File: src/rtl/operand_fetch_stage_pkg.sv
`default_nettype none
//==============================================================================
// Package : operand_fetch_stage_pkg
// Desc    : MIPS opcode/funct constants and instruction field decode for ID.
// Rev     : 1.0
//==============================================================================
package operand_fetch_stage_pkg;

    localparam logic [5:0] OP_RTYPE = 6'h00;
    localparam logic [5:0] OP_BEQ   = 6'h04;
    localparam logic [5:0] OP_BNE   = 6'h05;
    localparam logic [5:0] OP_ADDI  = 6'h08;
    localparam logic [5:0] OP_ADDIU = 6'h09;
    localparam logic [5:0] OP_SLTI  = 6'h0A;
    localparam logic [5:0] OP_ANDI  = 6'h0C;
    localparam logic [5:0] OP_ORI   = 6'h0D;
    localparam logic [5:0] OP_LUI   = 6'h0F;
    localparam logic [5:0] OP_LW    = 6'h23;
    localparam logic [5:0] OP_SB    = 6'h28;
    localparam logic [5:0] OP_SH    = 6'h29;
    localparam logic [5:0] OP_SW    = 6'h2B;
    localparam logic [5:0] FN_JR    = 6'h08;

    typedef struct packed {
        logic [5:0]  opcode;
        logic [5:0]  funct;
        logic [4:0]  rs;
        logic [4:0]  rt;
        logic [4:0]  dest;
        logic        regwrite;
        logic        memread;
        logic        rt_used;
        logic [31:0] imm;
    } decode_t;

    function automatic decode_t f_decode(input logic [31:0] instr);
        decode_t d;
        d.opcode = instr[31:26];
        d.funct  = instr[5:0];
        d.rs     = instr[25:21];
        d.rt     = instr[20:16];
        d.imm    = {{16{instr[15]}}, instr[15:0]};
        d.dest   = (d.opcode == OP_RTYPE) ? instr[15:11] : instr[20:16];
        case (d.opcode)
            OP_RTYPE: d.regwrite = (d.funct != FN_JR);
            OP_ADDI, OP_ADDIU, OP_SLTI, OP_ANDI,
            OP_ORI, OP_LUI, OP_LW: d.regwrite = 1'b1;
            default:  d.regwrite = 1'b0;
        endcase
        // Writes to $0 are architecturally void; never advertise them downstream.
        if (d.dest == 5'd0) begin
            d.regwrite = 1'b0;
        end
        d.memread = (d.opcode == OP_LW);
        // An I-type rt is a destination, not a source, except for stores and branches.
        d.rt_used = (d.opcode == OP_RTYPE) || (d.opcode == OP_BEQ) || (d.opcode == OP_BNE) ||
                    (d.opcode == OP_SB)    || (d.opcode == OP_SH)  || (d.opcode == OP_SW);
        return d;
    endfunction

endpackage
`default_nettype wire

File: src/rtl/operand_bypass.sv
`default_nettype none
//==============================================================================
// Module : operand_bypass
// Desc   : Priority operand select: $0, EX/MEM result, MEM/WB data, register file.
// Rev    : 1.0
//==============================================================================
module operand_bypass #(
    parameter int XLEN = 32
) (
    input  logic [4:0]      src,
    input  logic [XLEN-1:0] rf_data,
    input  logic            mem_regwrite,
    input  logic [4:0]      mem_dest,
    input  logic [XLEN-1:0] mem_result,
    input  logic            wb_regwrite,
    input  logic [4:0]      wb_dest,
    input  logic [XLEN-1:0] wb_data,
    output logic [XLEN-1:0] operand
);

    always_comb begin
        operand = rf_data;
        if (src == 5'd0) begin
            operand = '0;
        end else if (mem_regwrite && (mem_dest == src)) begin
            operand = mem_result;
        end else if (wb_regwrite && (wb_dest == src)) begin
            operand = wb_data;
        end
    end

endmodule
`default_nettype wire

File: src/rtl/operand_fetch_stage.sv
`default_nettype none
//==============================================================================
// Module : operand_fetch_stage
// Desc   : MIPS ID stage: decode, operand select, hazard stall, ID/EX register.
//          FORWARDING_EN: bypass network + load-use detect; otherwise a pending
//          register scoreboard stalls until write-back.
// Rev    : 1.0
//==============================================================================
module operand_fetch_stage
    import operand_fetch_stage_pkg::*;
#(
    parameter int XLEN = 32,
    parameter int NREG = 32
) (
    input  logic                    clk,
    input  logic                    reset,
    input  logic                    in_valid,
    input  logic [31:0]             in_instr,
    input  logic [XLEN-1:0]         in_pc,
    output logic                    in_ready,
    input  logic                    flush,
    output logic [$clog2(NREG)-1:0] readReg1,
    output logic [$clog2(NREG)-1:0] readReg2,
    input  logic [XLEN-1:0]         readData1,
    input  logic [XLEN-1:0]         readData2,
    input  logic                    mem_regwrite,
    input  logic [4:0]              mem_dest,
    input  logic [XLEN-1:0]         mem_result,
    input  logic                    wb_regwrite,
    input  logic [4:0]              wb_dest,
    input  logic [XLEN-1:0]         wb_data,
    input  logic                    ex_ready,
    output logic                    ex_valid,
    output logic [XLEN-1:0]         ex_pc,
    output logic [XLEN-1:0]         ex_rs_val,
    output logic [XLEN-1:0]         ex_rt_val,
    output logic [XLEN-1:0]         ex_imm,
    output logic [5:0]              ex_opcode,
    output logic [5:0]              ex_funct,
    output logic [4:0]              ex_dest,
    output logic                    ex_regwrite,
    output logic                    ex_memread
);

    decode_t         w_dec;
    logic            w_stall;
    logic            w_accept;
    logic            w_mem_en;
    logic            w_wb_en;
    logic [XLEN-1:0] w_rs_val;
    logic [XLEN-1:0] w_rt_val;

    logic            r_ex_valid;
    logic [XLEN-1:0] r_ex_pc;
    logic [XLEN-1:0] r_ex_rs_val;
    logic [XLEN-1:0] r_ex_rt_val;
    logic [XLEN-1:0] r_ex_imm;
    logic [5:0]      r_ex_opcode;
    logic [5:0]      r_ex_funct;
    logic [4:0]      r_ex_dest;
    logic            r_ex_regwrite;
    logic            r_ex_memread;

    assign w_dec    = f_decode(in_instr);
    assign readReg1 = w_dec.rs;
    assign readReg2 = w_dec.rt;
    assign w_accept = ex_ready && !w_stall && !flush;
    assign in_ready = w_accept;

`ifdef FORWARDING_EN
    assign w_mem_en = mem_regwrite;
    assign w_wb_en  = wb_regwrite;
    assign w_stall  = r_ex_valid && r_ex_memread && (r_ex_dest != 5'd0) &&
                      ((r_ex_dest == w_dec.rs) || (w_dec.rt_used && (r_ex_dest == w_dec.rt)));
`else
    logic [NREG-1:0] r_pending;
    logic [NREG-1:0] w_pending_set;
    logic [NREG-1:0] w_pending_clr;
    logic            w_unused_fwd;

    assign w_mem_en     = 1'b0;
    assign w_wb_en      = 1'b0;
    assign w_unused_fwd = mem_regwrite ^ w_dec.rt_used;
    // Bit stays set through the write-back cycle, so the register file is
    // already updated when the dependent instruction finally reads it.
    assign w_stall      = r_pending[w_dec.rs] | r_pending[w_dec.rt];

    always_comb begin
        w_pending_set = '0;
        w_pending_clr = '0;
        if (wb_regwrite) begin
            w_pending_clr[wb_dest] = 1'b1;
        end
        if (w_accept && in_valid && w_dec.regwrite) begin
            w_pending_set[w_dec.dest] = 1'b1;
        end
    end

    always_ff @(posedge clk) begin
        if (reset) begin
            r_pending <= '0;
        end else begin
            r_pending <= (r_pending & ~w_pending_clr) | w_pending_set;
        end
    end
`endif

    operand_bypass #(.XLEN(XLEN)) u_rs_bypass (
        .src          (w_dec.rs),
        .rf_data      (readData1),
        .mem_regwrite (w_mem_en),
        .mem_dest     (mem_dest),
        .mem_result   (mem_result),
        .wb_regwrite  (w_wb_en),
        .wb_dest      (wb_dest),
        .wb_data      (wb_data),
        .operand      (w_rs_val)
    );

    operand_bypass #(.XLEN(XLEN)) u_rt_bypass (
        .src          (w_dec.rt),
        .rf_data      (readData2),
        .mem_regwrite (w_mem_en),
        .mem_dest     (mem_dest),
        .mem_result   (mem_result),
        .wb_regwrite  (w_wb_en),
        .wb_dest      (wb_dest),
        .wb_data      (wb_data),
        .operand      (w_rt_val)
    );

    always_ff @(posedge clk) begin
        if (reset) begin
            r_ex_valid    <= 1'b0;
            r_ex_pc       <= '0;
            r_ex_rs_val   <= '0;
            r_ex_rt_val   <= '0;
            r_ex_imm      <= '0;
            r_ex_opcode   <= '0;
            r_ex_funct    <= '0;
            r_ex_dest     <= '0;
            r_ex_regwrite <= 1'b0;
            r_ex_memread  <= 1'b0;
        end else if (flush) begin
            r_ex_valid    <= 1'b0;
            r_ex_regwrite <= 1'b0;
            r_ex_memread  <= 1'b0;
        end else if (ex_ready) begin
            if (!w_stall) begin
                r_ex_valid    <= in_valid;
                r_ex_pc       <= in_pc;
                r_ex_rs_val   <= w_rs_val;
                r_ex_rt_val   <= w_rt_val;
                r_ex_imm      <= w_dec.imm;
                r_ex_opcode   <= w_dec.opcode;
                r_ex_funct    <= w_dec.funct;
                r_ex_dest     <= w_dec.dest;
                r_ex_regwrite <= in_valid && w_dec.regwrite;
                r_ex_memread  <= in_valid && w_dec.memread;
            end else begin
                r_ex_valid    <= 1'b0;
                r_ex_regwrite <= 1'b0;
                r_ex_memread  <= 1'b0;
            end
        end
    end

    assign ex_valid    = r_ex_valid;
    assign ex_pc       = r_ex_pc;
    assign ex_rs_val   = r_ex_rs_val;
    assign ex_rt_val   = r_ex_rt_val;
    assign ex_imm      = r_ex_imm;
    assign ex_opcode   = r_ex_opcode;
    assign ex_funct    = r_ex_funct;
    assign ex_dest     = r_ex_dest;
    assign ex_regwrite = r_ex_regwrite;
    assign ex_memread  = r_ex_memread;

endmodule
`default_nettype wire

File: config.mk
export PLATFORM = ihp-sg13g2
export DESIGN_NAME = operand_fetch_stage
export DESIGN_NICKNAME = d
export VERILOG_FILES = /design/src/rtl/operand_fetch_stage_pkg.sv /design/src/rtl/operand_bypass.sv /design/src/rtl/operand_fetch_stage.sv
export SDC_FILE = /design/constraint.sdc
export NUM_CORES = 1
export LEC_CHECK = 0
export ABC_AREA = 1
export BUFFER_PORTS_ARGS = -buffer_cell sg13g2_buf_4
export CAP_MARGIN = 5
export CORE_MARGIN = 35
export CORE_UTILIZATION = 45
export CTS_BUF_LIST = sg13g2_buf_16
export DETAILED_ROUTE_END_ITERATION = 10
export MAX_ROUTING_LAYER = Metal4
export PLACE_DENSITY_LB_ADDON = 0.25
export SYNTH_ARGS = -nofsm -noshare
export SYNTH_HDL_FRONTEND = slang
export SYNTH_SLANG_ARGS = --single-unit
export TNS_END_PERCENT = 1
File: constraint.sdc
create_clock -name clk -period 1.2 [get_ports clk]
set_input_delay 0 -clock clk [delete_from_list [all_inputs] [get_ports clk]]
set_output_delay 0 -clock clk [all_outputs]
set_load 0.1 [all_outputs]
==> flow_metrics.tcl, run 1 <==
set metrics [dict create \
    hold_path_depth 4 \
    yosys.area.top_type_share_pct 52.0 \
    routed_wl_um 68700 \
    synth_flop_cell "dfrbpq_1" \
    clock_skew_ns 0.0196 \
    synth-seq-cells 158 \
    ctsRootBufferMaster "buf_16" \
    num_vias 11000 \
    crit_family "simple AND/OR/NAND/NOR gates" \
    grt_pass1_wl_um 83800 \
    seq_area_mm2 0.00775 \
    fin_tns_setup_ns -46.36 \
    drc 0 \
    grt_max_degree 17 \
    synth_warnings 1 \
    cp_data_required_time_ns 1.35 \
    hold_class "in -> reg" \
    clockBufferDepth 3 \
    drtIter0Drc 1029 \
    synth_area_mm2 0.0149 \
    drv_slew 0 \
    setup_violations 159 \
    violations "max-fanout violations, negative setup slack" \
    diodes 0 \
    track_usage_pct 16.6 \
    start_util_pct 46.2 \
    timing.final.crit_share_pct 138 \
    status "finished, violations left" \
    drv_fanout 1 \
    synthTopCellsByArea "dfrbpq_1 (52%), a21oi_1 (8.2%), o21ai_1 (6.6%)" \
    rsz0062_at_grt "yes" \
    io_buffers 297 \
    syn_inst 975 \
    synth_comb_area_leader "simple AND/OR/NAND/NOR gates" \
    synth_common_cells "dfrbpq_1 (158), a21oi_1 (135), o21ai_1 (108), inv_1 (96), nor2_1 (84)" \
    slew_headroom_pct 88.7 \
    core_mm2 0.0322 \
    setup_slack_ns -0.452 \
    yosysSeqAreaShare_pct 52.0 \
    cts_buffers 49 \
    drt.antenna.violating_nets 0 \
    cts.sinks 158 \
    fp.dieH_um 252 \
    worstMarginPinSlew_ns 0.284 \
    fillerInstances 929 \
    dieArea_mm2 0.0634 \
    cp.depth 14 \
    crit_arrival_ns 1.80 \
    nNetsFinal 1938 \
    fin_crit_ns 1.65 \
    synthToLayoutAreaGrowth_pct 81.7 \
    yosysTopAreaCell "dfrbpq_1" \
    synth.area.mux_share_pct 0 \
    cpMaxStageDelayCell "dfrbpq_1" \
    drive_gt1_share_pct 35.2 \
    insertion_delay_ns 0.30 \
    clkTransAtPathRegs_ns 0.02 \
    worstPathCellList "inv_2, o21ai_1, nand2_1, nand3_1, nor2_1, nand2_1, nand2_1, nand3_1, buf_2, buf_8, buf_8, buf_8, o21ai_1, a21oi_1" \
    grt-ovfl-total 0 \
    clock.fmax_ghz 0.605 \
    syn_area_per_cell_um2 15.3 \
    design.portCount 368 \
    htreeDepth 5 \
    r2r_cells 14 \
    drt_pass1_iterations 5 \
    path_max_fanout 8 \
    antenna_found_initial 0 \
    vias_per_cell 6.34 \
    synthXorXnorAreaFrac_pct 0.0975 \
    ir_drop_uv 18900 \
    ys_types 27 \
    tritoncts "done" \
    dp_hpwl_um 37600 \
    cap_violations 0 \
    p_leak_nw 680 \
    synth-compound-area-share_pct 17.9 \
    finalHoldViolations 0 \
    startpoint_type "flip-flop" \
    yosysMostFrequentCell "dfrbpq_1" \
    avgRoutedWirePerCell_um 39.7 \
    power_mw 19.1 \
    yosys.area_share.simple_pct 18.5 \
    tap_cells 0 \
    crit_type "reg -> reg" \
    powerDensity_mw_per_mm2 706 \
    path_buf_inv 5 \
    place.gp.congestion 0.772 \
    die_w_um 252 \
    end_kind "flip-flop" \
    rows 47 \
    slowest_delay_ns 0.18 \
    multi_input_area_mm2 0.00601 \
    grt_pass1_vias 10100 \
]
==> path summary, 6_finish.rpt <==
check	startpoint	endpoint	slack (ns)
max	r_pending[0]$_SDFF_PP0_	ex_pc[16]$_SDFFE_PP0P_	-0.45
min	wb_dest[4]	r_pending[31]$_SDFF_PP0_	0.1
max reg2reg	r_pending[0]$_SDFF_PP0_	ex_pc[16]$_SDFFE_PP0P_	-0.45
min reg2reg	ex_imm[13]$_SDFFE_PP0P_	ex_imm[13]$_SDFFE_PP0P_	0.29
==> registers in the layout (all words and copies together) (netlist names) <==
name / flops
ex_pc: 32
ex_rs_val: 32
ex_rt_val: 32
r_pending: 32
ex_imm: 16
ex_opcode: 6
ex_dest: 5
ex_memread: 1
ex_regwrite: 1
ex_valid: 1
==> worst min-delay path, stage by stage <==
cell	delay (ns)
buf_4	0.07
nand3_1	0.09
o21ai_1	0.08
a21oi_1	0.07
==> cells by family after synthesis <==
| family | count (synthesis) |
|---|---|
| simple gates | 332 |
| compound gates | 275 |
| buf+inv | 208 |
| flops | 158 |
| xor+xnor | 1 |
| other cells | 1 |
==> power by group <==
part           switching (mW)  total (mW)  internal (mW)
clock                    2.46        8.38           5.92
combinational            2.00        3.13           1.13
sequential              0.129        7.58           7.45
==> repair_timing <==
action	in CTS	in global routing
hold buffers	121	0
endpoints found under the setup margin	155	159
gates resized for setup	55	134
setup buffers	34	1
cloned	0	0
pin swaps	14	34
endpoints found under the hold margin	120	0
==> metal layers <==
layer / up-vias / wire [µm] / GRT usage (%)
Metal5: - / 0 / -
Metal4: 0 / 8400 / 1.39
Metal3: 855 / 26800 / 17.2
Metal2: 5409 / 33500 / 30.9
Metal1: 4702 / - / -
==> final cells by class <==
class                   instances  area share (%)
clock inverters                 2          0.0402
tie cells                     158            4.24
multi-input cells             608            22.2
repair buffers                651            34.4
flip-flops and latches        158            28.6
clock buffers                  49            8.22
inverters                     103            2.25
==> per-stage QoR <==
stage / cell area, µm² / instances / hold WS [ns] / setup WS, ns / utilization (%)
2_1_floorplan: 16000 / 1132 / 0.106 / -0.0308 / -
3_3_place_gp: 21300 / 1527 / 0.184 / -0.269 / 66.1
3_5_place_dp: 21300 / 1527 / 0.187 / -0.346 / 66.1
4_1_cts: 26100 / 1732 / 0.00891 / -0.265 / 81.0
5_1_grt: 27100 / 1729 / 0.0534 / -0.578 / 83.9
6_report: 27100 / 1729 / 0.0971 / -0.452 / 83.9
==> placed cells by master, fill, tap and decap left out, drive strengths merged <==
master | Yosys | layout
dfrbpq | 158 | 158
buf | 105 | 579
nor2b | 5 | 5
dlygate4sd3 | 0 | 121
inv | 103 | 105
nand4 | 1 | 1
a21oi | 166 | 166
nand2 | 78 | 78
nand3 | 80 | 80
nor3 | 69 | 69
o21ai | 108 | 108
nand2b | 6 | 6
a22oi | 1 | 1
nand3b | 1 | 1
tiehi | 1 | 158
nor2 | 91 | 91
xnor2 | 1 | 1
nor4 | 1 | 1
Power figures use the tool's default switching activity.
==> run 2, diff against run 1 <==
--- a/config.mk
+++ b/config.mk
@@ -9,12 +9,13 @@
 export BUFFER_PORTS_ARGS = -buffer_cell sg13g2_buf_4
 export CAP_MARGIN = 5
 export CORE_MARGIN = 35
-export CORE_UTILIZATION = 45
+export CORE_UTILIZATION = 48
 export CTS_BUF_LIST = sg13g2_buf_16
 export DETAILED_ROUTE_END_ITERATION = 10
 export MAX_ROUTING_LAYER = Metal4
 export PLACE_DENSITY_LB_ADDON = 0.25
 export SYNTH_ARGS = -nofsm -noshare
 export SYNTH_HDL_FRONTEND = slang
+export SYNTH_HIERARCHICAL = 1
 export SYNTH_SLANG_ARGS = --single-unit
 export TNS_END_PERCENT = 1
==> flow_metrics.tcl, run 2 <==
set metrics [dict create \
    worstMarginPinSlew_ns 0.746 \
    synthTopCellsByArea "dfrbpq_1 (41%), a21oi_1 (11%), nand2_1 (8.8%)" \
    tritoncts "done" \
    status "finished, violations left" \
    start_util_pct 49.2 \
    grt-ovfl-total 0 \
    cp_data_required_time_ns 1.35 \
    dp_hpwl_um 51500 \
    wl_metal4_um 5100 \
    mostFrequentLayoutCell "buf_4" \
    synth_common_cells "inv_1 (238), nand2_1 (226), a21oi_1 (220), nand3_1 (165), o21ai_1 (164)" \
    fp.dieH_um 267 \
    fin_crit_ns 1.60 \
    timing.rr.start "r_pending[14]$_SDFF_PP0_" \
    routed_wl_um 71300 \
    drv_fanout 1 \
    synth_area_mm2 0.0187 \
    dp_cells 2132 \
    post-place-ws_ns -0.395 \
    hp-start "ex_ready" \
    rows 51 \
    rsz0062_at_grt "yes" \
    final_cells 2242 \
    core_mm2 0.0380 \
    drv_slew 0 \
    end_kind "flip-flop" \
    setup_slack_ns -0.403 \
    synthToLayoutAreaGrowth_pct 59.2 \
    slowest_delay_ns 0.21 \
    place.gp.congestion 0.785 \
    ctsRootBufferMaster "buf_16" \
    diodes 0 \
    clkTransAtPathRegs_ns 0.02 \
    tap_cells 0 \
    drc 0 \
    crit_type "reg -> reg" \
    clock.fmax_ghz 0.624 \
    antenna_found_initial 0 \
    fillerInstances 1478 \
    dieArea_mm2 0.0715 \
    track_usage_pct 17.3 \
    drive_gt1_share_pct 25.8 \
    clockBufferDepth 3 \
    hold-worst-slack_ns 0.0253 \
    yosys.area.top_type_share_pct 41.4 \
    cts.sinks 158 \
    syn_inst 1507 \
    r2r-end "r_pending[19]$_SDFF_PP0_" \
    cp_common_cell "nand3_1" \
    min_to "ex_valid$_SDFFE_PP0P_" \
    wl_metal3_um 31500 \
    multi_input_area_mm2 0.00869 \
    power_mw 18.8 \
    startpoint_type "flip-flop" \
    io_buffers 366 \
    num_vias 13100 \
    grt_max_degree 34 \
    die_w_um 267 \
    htreeDepth 5 \
    insertion_delay_ns 0.31 \
    finish.utilization_pct 78.3 \
    crit_arrival_ns 1.75 \
    p_leak_nw 829 \
    drtIter0Drc 993 \
    path_max_fanout 8 \
    grt_pass1_vias 12700 \
    vias_per_cell 5.86 \
    final_cell_mix "buf_4 (385), inv_1 (238), nand2_1 (222)" \
    cts_buffers 49 \
    avgRoutedWirePerCell_um 31.8 \
    ir_drop_uv 30400 \
    syn_area_per_cell_um2 12.4 \
    drt_pass1_iterations 6 \
    finalHoldViolations 0 \
    powerDensity_mw_per_mm2 631 \
    worstPathCellList "nand2_1, nand3_1, nand3_1, nand3_1, nand2_1, nand2_1, nand2_2, nand3_1, buf_4, nor3_2, buf_8, nand3_1, a21oi_1" \
    synth_flop_cell "dfrbpq_1" \
    clock_skew_ns 0.0297 \
    ys_types 27 \
    setup_violations 158 \
    hold_class "in -> reg" \
    design.portCount 368 \
    nNetsFinal 2451 \
    timing.final.crit_share_pct 134 \
    rrSetupSlack_ns -0.40 \
    metal2_length_um 34600 \
    cap_violations 0 \
    drt.antenna.violating_nets 0 \
    seq_area_mm2 0.00778 \
    r2r_cells 13 \
    synth_warnings 5 \
    synth-seq-cells 158 \
    grt_pass1_wl_um 102000 \
    yosysMostFrequentCell "inv_1" \
    cpMaxStageDelayCell "nor3_2" \
    yosysTopAreaCell "dfrbpq_1" \
    slew_headroom_pct 70.2 \
    hold_path_depth 4 \
    violations "max-fanout violations, negative setup slack" \
    yosysSeqAreaShare_pct 41.4 \
]
==> run 2: cell types whose count changed after synthesis, moves of 8 or more <==
cell	previous run	this run
a21oi_1	135	220
a21oi_2	31	10
buf_1	61	86
buf_2	25	42
buf_8	9	1
inv_1	96	238
nand2_1	76	226
nand3_1	80	165
nor2_1	84	16
nor2b_1	4	130
nor3_1	69	2
o21ai_1	108	164
==> run 2: where the power goes <==
| group | total [mW] | internal, mW | switching (mW) |
|---|---|---|---|
| registers | 7.51 | 7.42 | 0.0914 |
| clock network | 8.24 | 5.92 | 2.32 |
| logic | 3.06 | 1.12 | 1.93 |
==> run 2: cell type report <==
type	count	area share, %
Clock buffer	49	7.46
Multi-Input combinational cell	975	29.2
Tie cell	162	3.95
Inverter	242	4.47
Sequential cell	158	26.1
Timing Repair Buffer	654	28.8
Clock inverter	2	0.0365
==> run 2: worst max-delay path: cells and delay by family (launching register included) <==
kind | cells | cell delay [ns]
AND/OR/NAND/NOR | 10 | 0.88
buffers and inverters | 2 | 0.28
flip-flops | 1 | 0.19
AO/OA/AOI/OAI | 1 | 0.11
==> run 2: layer usage <==
metal   vias up  share of wire (%)  global-route usage (%)
Metal2     6156                 49                    31.2
Metal3      747                 44                    19.7
Metal1     6230                  -                       -
Metal4        0                7.2                   0.435
Metal5        -                  0                       -
==> run 2: repair_timing <==
action	CTS	global route
gates resized for setup	29	45
setup endpoints to repair	157	166
pin swaps	7	14
hold buffers	54	0
hold endpoints to repair	61	0
setup buffers	5	2
==> run 2: worst max path at each step <==
stage | from | end | cells after the start
floorplan | in_instr[31] | r_pending[29]$_SDFF_PP0_ | 13
global placement | in_instr[18] | r_pending[27]$_SDFF_PP0_ | 15
detailed placement | in_instr[18] | r_pending[27]$_SDFF_PP0_ | 15
CTS | r_pending[9]$_SDFF_PP0_ | ex_pc[1]$_SDFFE_PP0P_ | 13
global route | r_pending[14]$_SDFF_PP0_ | r_pending[19]$_SDFF_PP0_ | 13
finish | r_pending[14]$_SDFF_PP0_ | r_pending[19]$_SDFF_PP0_ | 13
==> run 2: kinds of logic (layout without fill, tap and decap cells) <==
group                     after synthesis  count (layout)  share of synthesized area, %
and+or+nand+nor                       573             573                          25.9
buffers and inverters                 372             947                          12.7
AOI/OAI and AO/OA                     394             394                          19.4
xor gates and xnor gates                8               8                         0.621
DFF                                   158             158                          41.4
other                                   2             162                        0.0776
==> run 2: per-stage QoR <==
stage / TNS (ns) / area (µm²)
after detailed placement: -46.07 / 26300
final: -38.06 / 29800
after global routing: -54.38 / 29800
after floorplan: -22.91 / 19900
after CTS: -31.98 / 29600
after global placement: -30.02 / 26300
==> run 3, diff against run 2 <==
--- a/config.mk
+++ b/config.mk
@@ -8,8 +8,9 @@
 export ABC_AREA = 1
 export BUFFER_PORTS_ARGS = -buffer_cell sg13g2_buf_4
 export CAP_MARGIN = 5
+export CORE_ASPECT_RATIO = 0.9
 export CORE_MARGIN = 35
-export CORE_UTILIZATION = 48
+export CORE_UTILIZATION = 45
 export CTS_BUF_LIST = sg13g2_buf_16
 export DETAILED_ROUTE_END_ITERATION = 10
 export MAX_ROUTING_LAYER = Metal4
==> constraint.sdc (replaced) <==
create_clock -name clk -period 1.2 [get_ports clk]
set_input_delay 0 -clock clk [delete_from_list [all_inputs] [get_ports clk]]
set_output_delay 0 -clock clk [all_outputs]
set_load 0.05 [all_outputs]
==> flow_metrics.tcl, run 3 (synthesis gave the netlist of run 2 again) <==
set metrics [dict create \
    status "finished, violations left" \
    violations "max-fanout violations, negative setup slack" \
    stdcell_area_mm2 0.0303 \
    startpoint_type "flip-flop" \
    grt_max_degree 34 \
    slowest_delay_ns 0.20 \
    track_usage_pct 15.9 \
    worstPathCellList "nand2_2, nand3_1, nand3_1, nand3_1, nand2_1, nand2_2, nand2_2, nand3_1, buf_4, buf_16, nor3_2, buf_2, nand3_1, a21oi_1" \
    crit_arrival_ns 1.77 \
    dieArea_mm2 0.0751 \
    tritoncts "done" \
    p_leak_nw 941 \
    crit_family "simple AND/OR/NAND/NOR gates" \
    post-place-ws_ns -0.499 \
    finish.utilization_pct 74.6 \
    drt_pass1_iterations 5 \
    clock_skew_ns 0.00799 \
    io_buffers 366 \
    grt_pass1_wl_um 97500 \
    path_buf_inv 3 \
    core_mm2 0.0406 \
    diodes 0 \
    worstMarginPinSlew_ns 0.775 \
    cp_data_required_time_ns 1.35 \
    design.portCount 368 \
    drv_fanout 1 \
    final_cells 2245 \
    rsz0062_at_grt "yes" \
    r2r_cells 14 \
    fp.dieH_um 263 \
    drc 0 \
    cpMaxStageDelayCell "dfrbpq_2" \
    clkTransAtPathRegs_ns 0.02 \
    tap_cells 0 \
    hold-worst-slack_ns 0.0868 \
    die_w_um 285 \
    drt.antenna.violating_nets 0 \
    rows 50 \
    finalHoldViolations 0 \
    dp_cells 2127 \
    avgRoutedWirePerCell_um 30.3 \
    cp.depth 14 \
    rrSetupSlack_ns -0.42 \
    nNetsFinal 2454 \
    ir_drop_uv 16800 \
    hold_class "in -> reg" \
    cap_violations 0 \
    path_max_fanout 6 \
    drive_gt1_share_pct 26.5 \
    grt-ovfl-total 0 \
    cts_buffers 49 \
    drtIter0Drc 869 \
    fin_tns_setup_ns -41.87 \
    timing.rr.start "r_pending[22]$_SDFF_PP0_" \
    htreeDepth 5 \
    num_vias 12800 \
    synthToLayoutAreaGrowth_pct 61.8 \
    cp_common_cell "nand3_1" \
    end_kind "flip-flop" \
    crit_end "r_pending[24]$_SDFF_PP0_" \
    ctsRootBufferMaster "buf_16" \
    routed_wl_um 68000 \
    start_util_pct 46.1 \
    place.gp.congestion 0.782 \
    timing.final.crit_share_pct 135 \
    cts.sinks 158 \
    grt_pass1_vias 12700 \
    mostFrequentLayoutCell "buf_4" \
    crit_start "r_pending[22]$_SDFF_PP0_" \
    insertion_delay_ns 0.29 \
    setup_violations 158 \
    fin_crit_ns 1.62 \
    final_cell_mix "buf_4 (374), inv_1 (237), nand2_1 (219)" \
    clockBufferDepth 3 \
    clock.fmax_ghz 0.618 \
    vias_per_cell 5.69 \
    r2r-end "r_pending[24]$_SDFF_PP0_" \
    setup_slack_ns -0.418 \
    crit_type "reg -> reg" \
    dp_hpwl_um 52300 \
    antenna_found_initial 0 \
    powerDensity_mw_per_mm2 604 \
    placed_area_mm2 0.0263 \
    slew_headroom_pct 69.1 \
    power_mw 18.3 \
    drv_slew 0 \
]
-- run 3: changes by cell type in the layout (fill, tap and decap cells not counted), moves of 4 or more --
| cell | delta |
|---|---|
| buf_1 | -13 |
| buf_16 | +6 |
| buf_4 | -11 |
| buf_8 | +15 |
| dlygate4sd3_1 | +4 |
-- run 3: final cells by class --
class | instances | area [µm²]
Clock buffer | 49 | 2220
Clock inverter | 2 | 10.9
Tie cell | 162 | 1180
Sequential cell | 158 | 7770
Inverter | 242 | 1330
Multi-Input combinational cell | 975 | 8710
Timing Repair Buffer | 657 | 9040
Fill cell | 1786 | 10300
-- run 3: worst min-delay path by stage --
| stage | start | end | slack [ns] | depth (start not counted) |
|---|---|---|---|---|
| after global placement | reset | r_pending[3]$_SDFF_PP0_ | 0.17 | 2 |
| after floorplan | in_instr[3] | ex_imm[3]$_SDFFE_PP0P_ | 0.11 | 2 |
| after CTS | in_instr[29] | ex_opcode[3]$_SDFFE_PP0P_ | 0.02 | 4 |
| after global routing | readData1[17] | ex_rs_val[17]$_SDFFE_PP0P_ | 0.07 | 6 |
| after detailed placement | reset | r_pending[3]$_SDFF_PP0_ | 0.17 | 2 |
| final | readData1[22] | ex_rs_val[22]$_SDFFE_PP0P_ | 0.09 | 6 |
-- run 3: timing repair --
| item | 4_1_cts | 5_1_grt |
|---|---|---|
| setup buffers | 7 | 2 |
| pin swaps | 19 | 14 |
| hold endpoints to repair | 59 | 0 |
| resized for setup | 78 | 42 |
| setup endpoints to repair | 158 | 166 |
| hold buffers | 58 | 0 |
-- run 3: worst min-delay path, stage by stage --
cell and delay [ns]:
buf_4 0.06, nand2_1 0.03, nor2b_1 0.09, nor2b_1 0.04
o21ai_1 0.09, a21oi_1 0.03
-- run 3: metal layers --
metal   vias to the layer above  routed length (µm)  GRT usage, %
Metal1                     6234                   -             -
Metal2                     5968               33100          27.6
Metal3                      566               30800          18.8
Metal4                        0                4110         0.498
Metal5                        -                   0             -
-- run 3: power breakdown --
group / internal (mW) / switching (mW)
Combinational: 1.17 / 1.46
Sequential: 7.42 / 0.0830
Clock: 5.91 / 2.22
